### src/rtl/virtual_host_sync.sv
// ---------------------------------------------------------------------------
// virtual_host_sync
//
// Traffic endpoint at one edge port of the synchronous cast/gather network.
// The TX side injects the numbered flit stream 0,1,2,... into a cast input.
// The RX side drains the gather stream and checks that every flit comes back
// in order and unmodified. It then reports completion, or completion with
// an error.
//
// Ports
//   clk             clock
//   rst             synchronous reset, active-high
//   start           one-cycle pulse that begins a run from IDLE or DONE
//   cast_data_o     TX payload: the sequence number of the flit on offer
//   cast_valid_o    TX valid; it depends only on registered state
//   cast_ready_i    TX ready from the network
//   gather_data_i   RX payload
//   gather_valid_i  RX valid
//   gather_ready_o  RX ready: armed in SEND/DRAIN, optionally LFSR-throttled
//   sent_cnt        TX handshakes completed in this run
//   recv_cnt        RX handshakes completed in this run
//   busy            high in SEND or DRAIN
//   done            high in DONE until the next start or reset
//   err             sticky flag: payload mismatch, overflow or drain timeout
// ---------------------------------------------------------------------------
`timescale 1ns/1ps
`ifndef DW
`define DW 16
`endif

module virtual_host_sync #(
    parameter int unsigned NUM_FLITS = 10000,
    parameter int unsigned GAP       = 0,
    parameter bit          STALL_EN  = 1'b0,
    parameter logic [15:0] LFSR_SEED = 16'hACE1,
    parameter int unsigned TIMEOUT   = 4096
) (
    input  logic             clk,
    input  logic             rst,
    input  logic             start,
    output logic [`DW-1:0]   cast_data_o,
    output logic             cast_valid_o,
    input  logic             cast_ready_i,
    input  logic [`DW-1:0]   gather_data_i,
    input  logic             gather_valid_i,
    output logic             gather_ready_o,
    output logic [31:0]      sent_cnt,
    output logic [31:0]      recv_cnt,
    output logic             busy,
    output logic             done,
    output logic             err
);

    localparam int unsigned GW = (GAP > 0) ? $clog2(GAP + 1) : 1;

    typedef enum logic [1:0] {
        ST_IDLE,
        ST_SEND,
        ST_DRAIN,
        ST_DONE
    } state_t;

    state_t          r_state;
    state_t          w_stateNext;
    logic [31:0]     r_sent;
    logic [31:0]     r_recv;
    logic            r_err;
    logic [GW-1:0]   r_gap;
    logic [31:0]     r_timeout;
    logic [15:0]     r_lfsr;

    logic            w_armed;
    logic            w_txFire;
    logic            w_rxFire;
    logic            w_rxBad;
    logic            w_startRun;
    logic            w_timeoutHit;
    logic            w_lfsrFb;
    logic [31:0]     w_recvNext;

    // TX valid comes only from the state and the gap counter, so the
    // network's ready can never ripple back into our valid. The payload is
    // the running send count, which only moves on a handshake and therefore
    // stays stable while the network stalls us.
    assign cast_valid_o   = (r_state == ST_SEND) && (r_gap == '0);
    assign cast_data_o    = cast_valid_o ? r_sent[`DW-1:0] : '0;

    // The RX side is armed for the whole run, so returning flits can
    // overlap injection.
    assign w_armed        = (r_state == ST_SEND) || (r_state == ST_DRAIN);
    assign gather_ready_o = w_armed && (STALL_EN ? r_lfsr[0] : 1'b1);

    assign w_txFire       = cast_valid_o && cast_ready_i;
    assign w_rxFire       = gather_valid_i && gather_ready_o;
    assign w_recvNext     = r_recv + {31'd0, w_rxFire};

    // A returning flit is bad if its payload is not the next expected
    // sequence number. It is also bad if accepting it would leave more
    // flits received than sent, counting a send that completes in the
    // same cycle.
    assign w_rxBad        = (gather_data_i != r_recv[`DW-1:0]) ||
                            (r_recv >= (r_sent + {31'd0, w_txFire}));

    // Fibonacci form of x^16+x^14+x^13+x^11, shifting towards bit 0.
    assign w_lfsrFb       = r_lfsr[0] ^ r_lfsr[2] ^ r_lfsr[3] ^ r_lfsr[5];

    assign sent_cnt       = r_sent;
    assign recv_cnt       = r_recv;
    assign err            = r_err;
    assign busy           = w_armed;
    assign done           = (r_state == ST_DONE);

    // State register.
    always_ff @(posedge clk) begin
        if (rst) begin
            r_state <= ST_IDLE;
        end else begin
            r_state <= w_stateNext;
        end
    end

    // Next-state logic. DRAIN completes on the cycle of the final RX
    // handshake, so done follows that handshake by one cycle. If the last
    // flit was already back when DRAIN was entered, it completes after one
    // DRAIN cycle. The timeout fires only on a cycle with no RX handshake,
    // after TIMEOUT consecutive quiet DRAIN cycles.
    always_comb begin
        w_stateNext  = r_state;
        w_startRun   = 1'b0;
        w_timeoutHit = 1'b0;
        case (r_state)
            ST_IDLE, ST_DONE: begin
                if (start) begin
                    w_stateNext = ST_SEND;
                    w_startRun  = 1'b1;
                end
            end
            ST_SEND: begin
                if (w_txFire && ((r_sent + 32'd1) == NUM_FLITS)) begin
                    w_stateNext = ST_DRAIN;
                end
            end
            ST_DRAIN: begin
                if (w_recvNext >= NUM_FLITS) begin
                    w_stateNext = ST_DONE;
                end else if (!w_rxFire && (r_timeout == (TIMEOUT - 1))) begin
                    w_stateNext  = ST_DONE;
                    w_timeoutHit = 1'b1;
                end
            end
            default: begin
                w_stateNext = ST_IDLE;
            end
        endcase
    end

    // Run counters, error flag, gap and timeout counters. A start clears
    // everything belonging to the previous run on the same edge that
    // enters SEND. The LFSR is deliberately not reseeded by start, so the
    // throttle pattern keeps running across back-to-back runs.
    always_ff @(posedge clk) begin
        if (rst) begin
            r_sent    <= '0;
            r_recv    <= '0;
            r_err     <= 1'b0;
            r_gap     <= '0;
            r_timeout <= '0;
            r_lfsr    <= LFSR_SEED;
        end else begin
            if (w_armed) begin
                r_lfsr <= {w_lfsrFb, r_lfsr[15:1]};
            end
            if (w_startRun) begin
                r_sent    <= '0;
                r_recv    <= '0;
                r_err     <= 1'b0;
                r_gap     <= '0;
                r_timeout <= '0;
            end else begin
                if (w_txFire) begin
                    r_sent <= r_sent + 32'd1;
                    r_gap  <= GW'(GAP);
                end else if (r_gap != '0) begin
                    r_gap <= r_gap - GW'(1);
                end
                if (w_rxFire) begin
                    r_recv <= r_recv + 32'd1;
                    if (w_rxBad) begin
                        r_err <= 1'b1;
                    end
                end
                if (w_timeoutHit) begin
                    r_err <= 1'b1;
                end
                if (r_state == ST_DRAIN) begin
                    r_timeout <= w_rxFire ? 32'd0 : (r_timeout + 32'd1);
                end else begin
                    r_timeout <= '0;
                end
            end
        end
    end

endmodule

### config.mk
export PLATFORM = asap7
export DESIGN_NAME = virtual_host_sync
export DESIGN_NICKNAME = d
export VERILOG_FILES = /design/src/rtl/virtual_host_sync.sv
export SDC_FILE = /design/constraint.sdc
export NUM_CORES = 1
export LEC_CHECK = 0
export BUFFER_PORTS_ARGS = -buffer_cell BUFx2_ASAP7_75t_R
export CAP_MARGIN = 10
export CORE_ASPECT_RATIO = 0.8
export CORE_UTILIZATION = 36
export CORNER = BC
export DETAILED_ROUTE_END_ITERATION = 10
export PLACE_DENSITY_LB_ADDON = 0.3
export SYNTH_ARGS = -nofsm -noshare
export SYNTH_HDL_FRONTEND = slang
export SYNTH_SLANG_ARGS = --single-unit
### constraint.sdc
# times in ps, capacitances in fF
create_clock -name clk -period 900 [get_ports clk]
set_input_delay 90 -clock clk [delete_from_list [all_inputs] [get_ports clk]]
set_output_delay 90 -clock clk [all_outputs]
set_load 3 [all_outputs]
==> impl_metrics.ini, run 1 <==
[timing]
layout_setup_ws_ps = 495
setup_viol = 0
rsz0062_at_grt = false
fmax_ghz = 2.47
skew_ps = 5.37
fin_crit_sh_pct = 45.0
relSlewSlack_pct = 44.5
tns_ps = 0
drv_slew = 0
min_period_ps = 405
finalHoldViolCount = 0
tightestPinTransition_ps = 178

[grt]
grt_usage_pct = 8.02
grt_pass1_vias = 6607
grt_first_pass_wirelength_mm = 3.47
grt_start_max_net_pins = 54
grt.overflow.total = 0

[routing]
postRouteAntennaNets = 0
wl_m2_mm = 1.05
wl_mm = 2.31
via_per_inst = 7.54
wl_m4_um = 238
drtIter0Drc = 158
vias = 7443
avgRoutedWirePerCell_um = 2.34
dr_wl_m3_um = 977
remaining_drc_errors = 0
dr.pass1.iters = 4

[finish]
area_delta_synth_final_pct = 9.59
drive_gt1_share_pct = 37.5
final_cells = 987
nets = 895
antennaDiodeCount = 0
utilization_pct = 40.1
final_common_cell = BUFx2
layout_common_cells = 106 x BUFx2, 100 x DFFHQNx1, 82 x INVx1

[synthesis]
netlist_area_um2 = 98.3
avgSynthCellArea_um2 = 0.121
seq_area_frac_synth_pct = 29.7
synth_cell_type_count = 35
synthCells = 810
synth_seq_cells = 100
synth.net_count = 831
ys.warnings.count = 1

[setup_path]
end_kind = flop
crit_fanout = 17
critical_path_class = flop to flop
reg2reg_from = sent_cnt[3]$_SDFFE_PP0P_
critPathRequiredTime_ps = 943
start_kind = flop
startpoint = sent_cnt[3]$_SDFFE_PP0P_
r2r_slack_ps = 495
arrival_ps = 447

[placement]
dp_worst_setup_slack_ps = 488
place_hpwl_mm = 1.81
place_congestion = 0.570
numPortBuffers = 105
dpl.cell_count = 971

[clock_tree]
cts_buffers = 9
cts_hold_buf = 0
cts.clk_slew.worst_paths_ps = 24
cts_setup_buffers = 0
h-tree-depth = 3
cts_resized = 0
cts_sinks = 100
clkLatencyLatePin_ps = 52
cts_tree = built
clock_path_buffers = 2
root_buffer = BUFx4

[power]
irDropWorstVdd_mv = 0.989
leakagePower_nw = 72.7
power_density_nw_per_um2 = 2670

[floorplan]
die_w_um = 20.5
die_y_um = 16.8
io_pins = 106
fp.dieArea_um2 = 344
core_um2 = 268
initial_core_util_pct = 36.6
num_rows = 54

[worst_hold_path]
hp-class = input port to flop
min_from = rst

[run_status]
status = finished clean

[run]
cap_viol_max_count = 0
-- synthesized netlist by cell type, drive strengths merged --
| cell | number | area share [%] |
|---|---|---|
| DFFHQN | 100 | 30 |
| INV | 82 | 3.6 |
| XNOR2 | 61 | 9.9 |
| OR3 | 59 | 5.2 |
| AND3 | 56 | 5.0 |
| AND2 | 54 | 4.9 |
| BUF | 52 | 3.9 |
| OR4 | 50 | 5.2 |
| NOR2 | 48 | 4.3 |
| NAND2 | 40 | 3.6 |
| OR2 | 28 | 2.5 |
| AO21 | 27 | 2.4 |
| XOR2 | 25 | 4.1 |
| OAI21 | 19 | 2.3 |
| OR5 | 18 | 2.1 |
| AND4 | 14 | 1.5 |
| OA21 | 14 | 1.5 |
| AND5 | 13 | 1.5 |
| OA211 | 10 | 1.2 |
| MAJ | 9 | 1.2 |
| AOI22 | 6 | 0.89 |
| AOI21 | 5 | 0.59 |
| AO221 | 3 | 0.44 |
| OA22 | 3 | 0.44 |
| AO22 | 2 | 0.27 |
| AO32 | 2 | 0.24 |
| AOI221 | 2 | 0.42 |
| NOR3 | 2 | 0.33 |
| OA33 | 2 | 0.30 |
| AO211 | 1 | 0.24 |
| AO31 | 1 | 0.24 |
| OAI22 | 1 | 0.15 |
| TIELO | 1 | 0.044 |
-- worst paths after layout --
check / endpoint / cells past startpoint
max: err$_SDFFE_PP0P_ / 10
max reg2reg: err$_SDFFE_PP0P_ / 10
min: r_state[1]$_SDFFE_PP0P_ / 2
min reg2reg: r_timeout[7]$_SDFF_PP0_ / 2
-- state kept, by name, indices dropped and copies added (netlist names) --
| register | flops |
|---|---|
| r_timeout | 32 |
| recv_cnt | 32 |
| sent_cnt | 32 |
| r_state | 2 |
| err | 1 |
| r_gap | 1 |
-- power breakdown --
part           leakage (nW)  internal (mW)  switching [mW]
registers              16.5          0.167        0.000841
clock network          1.47         0.0390          0.0661
logic                  54.8        0.00672         0.00865
total                  72.7          0.212          0.0756
-- cell type report --
| cell class | instances | area, um2 |
|---|---|---|
| repair buffers | 105 | 7.65 |
| multi-input cells | 575 | 61.8 |
| clock inverters | 5 | 1.20 |
| tie cells | 1 | 0.0437 |
| well taps | 108 | 3.15 |
| flip-flops and latches | 100 | 29.2 |
| fillers | 1399 | 161 |
| inverters | 82 | 3.59 |
| clock buffers | 11 | 1.22 |
-- worst max-delay path, stage by stage (launching register included) --
cell	delay [ps]
DFFHQNx1	48
OR4x1	60
OR3x1	66
OR4x1	54
OR3x1	26
XNOR2x2	26
XNOR2x2	23
AND4x1	27
OA211x2	21
OA21x2	16
AO211x2	17
-- metrics by stage --
step / area [um2] / power [mW] / hold WS (ps)
CTS: 108 / 0.290 / 44.3
global placement: 105 / 0.190 / 44.7
detailed placement: 105 / 0.190 / 45.0
global route: 108 / 0.295 / 42.9
finish: 108 / 0.288 / 45.5
floorplan: 98.3 / 0.186 / 43.5
-- kinds of logic (layout without fill, tap and decap cells) --
logic type / after synthesis / after routing / synth area share [%]
AO/OA/AOI/OAI: 98 / 98 / 11.5
buffers and inverters: 134 / 203 / 7.50
XOR/XNOR: 86 / 86 / 14.0
AND/OR/NAND/NOR: 382 / 382 / 36.1
adder cells (fa/ha/maj): 9 / 9 / 1.20
other: 1 / 1 / 0.0445
flip-flops: 100 / 100 / 29.7
-- layer usage --
layer / track usage (%) / share of wire (%)
M4: 2.56 / 10
M3: 13.8 / 42
M7: 0 / 0
M6: 0 / 0
M5: 1.44 / 1.9
M2: 21.6 / 45
No activity file was read; power rests on OpenSTA's default activity.
==> run 2, diff against run 1 <==
==> constraint.sdc (replaced) <==
# times in ps, capacitances in fF
create_clock -name clk -period 399 [get_ports clk]
set_input_delay 39.9 -clock clk [delete_from_list [all_inputs] [get_ports clk]]
set_output_delay 39.9 -clock clk [all_outputs]
set_load 3 [all_outputs]
==> impl_metrics.ini, run 2 (same netlist as run 1, synthesis figures left out) <==
[routing]
wl_mm = 2.33
avgRoutedWirePerCell_um = 2.29
drtIter0Drc = 182
vias = 7583
wl_m4_um = 212
dr_wl_m3_um = 988
wl_m2_mm = 1.06
remaining_drc_errors = 0
via_per_inst = 7.47
dr.pass1.iters = 3
postRouteAntennaNets = 0

[clock_tree]
cts_buffers = 9
h-tree-depth = 3
clock_path_buffers = 2
cts_sinks = 100
cts.clk_slew.worst_paths_ps = 28
clkLatencyLatePin_ps = 54
cts_tree = built
cts_hold_buf = 1
root_buffer = BUFx4
cts_resized = 0
cts_setup_buffers = 0

[setup_path]
r2r_slack_ps = 29
reg2reg_from = r_timeout[0]$_SDFF_PP0_
cp_num_cells = 10
crit_chain = OR4x1, OR5x1, OR4x1, OR4x2, OR4x1, OR3x1, OR4x1, OR3x1, XOR2x2, AND2x4
critical_path_class = flop to flop
r2r_cells = 10
crit_buf_inv = 0
r2r_end = r_timeout[31]$_SDFF_PP0_
arrival_ps = 415
end_kind = flop
startpoint = r_timeout[0]$_SDFF_PP0_
cpPeakStageDelay_ps = 52
critPathRequiredTime_ps = 444
start_kind = flop
cp-endpoint = r_timeout[31]$_SDFF_PP0_
crit_fanout = 5
slowest_stage = DFFHQNx1
worst_path_most_repeated_cell = OR4x1
critPathTopFamily = simple AND/OR/NAND/NOR gates

[floorplan]
die_w_um = 20.5
die_y_um = 16.8
num_rows = 54
core_um2 = 268
initial_core_util_pct = 36.6
fp.dieArea_um2 = 344
io_pins = 106

[finish]
final_common_cell = BUFx2
nets = 923
ff_latch_area_um2 = 29.2
multi_input_area_um2 = 61.8
n_fill_cell = 1348
final_cells = 1015
antennaDiodeCount = 0
layout_common_cells = 106 x BUFx2, 100 x DFFHQNx1, 82 x INVx1
area_delta_synth_final_pct = 12.5
drive_gt1_share_pct = 39.5

[placement]
dpl.cell_count = 998
place_hpwl_mm = 1.85
dp_worst_setup_slack_ps = 27.3
numPortBuffers = 105
place_congestion = 0.574

[timing]
skew_ps = 5.68
drv_slew = 0
rsz0062_at_grt = false
layout_setup_ws_ps = 28.8
fin_crit_sh_pct = 92.8
min_period_ps = 370
fmax_ghz = 2.70
finalHoldViolCount = 0
setup_viol = 0
tns_ps = 0
relSlewSlack_pct = 47.9
tightestPinTransition_ps = 167

[grt]
grt.overflow.total = 0
grt_start_max_net_pins = 54
grt_pass1_vias = 6812
grt_first_pass_wirelength_mm = 3.58
grt_usage_pct = 8.17

[run]
cap_viol_max_count = 0

[worst_hold_path]
hp-class = input port to flop

[power]
leakagePower_nw = 76.9
power_density_nw_per_um2 = 5960
power_mw = 0.660
irDropWorstVdd_mv = 2.20

[run_status]
status = finished clean
## run 2: routing by layer
layer  GRT usage, %  vias to the layer above  part of all wire, %
M1                -                     2970                    -
M2             21.9                     4101                   46
M3             14.1                      440                   42
M4             2.25                       70                  9.1
M5             1.85                        2                  2.8
M6                0                        0                    0
M7                0                        -                    0
## run 2: power breakdown
part / switching, mW / internal, mW
Clock: 0.168 / 0.0779
Sequential: 0.00114 / 0.376
Combinational: 0.0206 / 0.0160
## run 2: final cells by class
| cell class | instances | area share [%] |
|---|---|---|
| tap | 108 | 2.85 |
| sequential | 100 | 26.4 |
| multi-input combinational | 575 | 55.8 |
| inverter | 82 | 3.24 |
| clock inverter | 7 | 1.75 |
| timing repair buffer | 133 | 9.12 |
| tie | 1 | 0.0395 |
| clock buffer | 9 | 0.830 |
## run 2: worst register-to-register path, delay by kind of cell, from the launching register on
family,cells,stage delay (ps)
flops,1,52
simple gates,9,285
xor+xnor,1,26
## run 2: how the worst min path moves through the flow
stage | cells past startpoint | to | slack [ps] | start
6_report | 3 | r_state[1]$_SDFFE_PP0P_ | 4 | rst
5_1_grt | 3 | r_state[1]$_SDFFE_PP0P_ | 1 | rst
4_1_cts | 3 | r_state[1]$_SDFFE_PP0P_ | 2 | rst
3_5_place_dp | 2 | r_timeout[10]$_SDFF_PP0_ | 45 | r_timeout[10]$_SDFF_PP0_
3_3_place_gp | 2 | r_timeout[10]$_SDFF_PP0_ | 45 | r_timeout[10]$_SDFF_PP0_
2_1_floorplan | 1 | r_state[1]$_SDFFE_PP0P_ | 35 | rst
## run 2: per-stage QoR
stage	hold slack (ps)	utilization (%)	area [um2]
2_1_floorplan	34.6	-	98.3
3_3_place_gp	44.9	40.1	108
3_5_place_dp	45.0	40.1	108
4_1_cts	2.08	41.2	111
5_1_grt	1.46	41.2	111
6_report	3.96	41.2	111
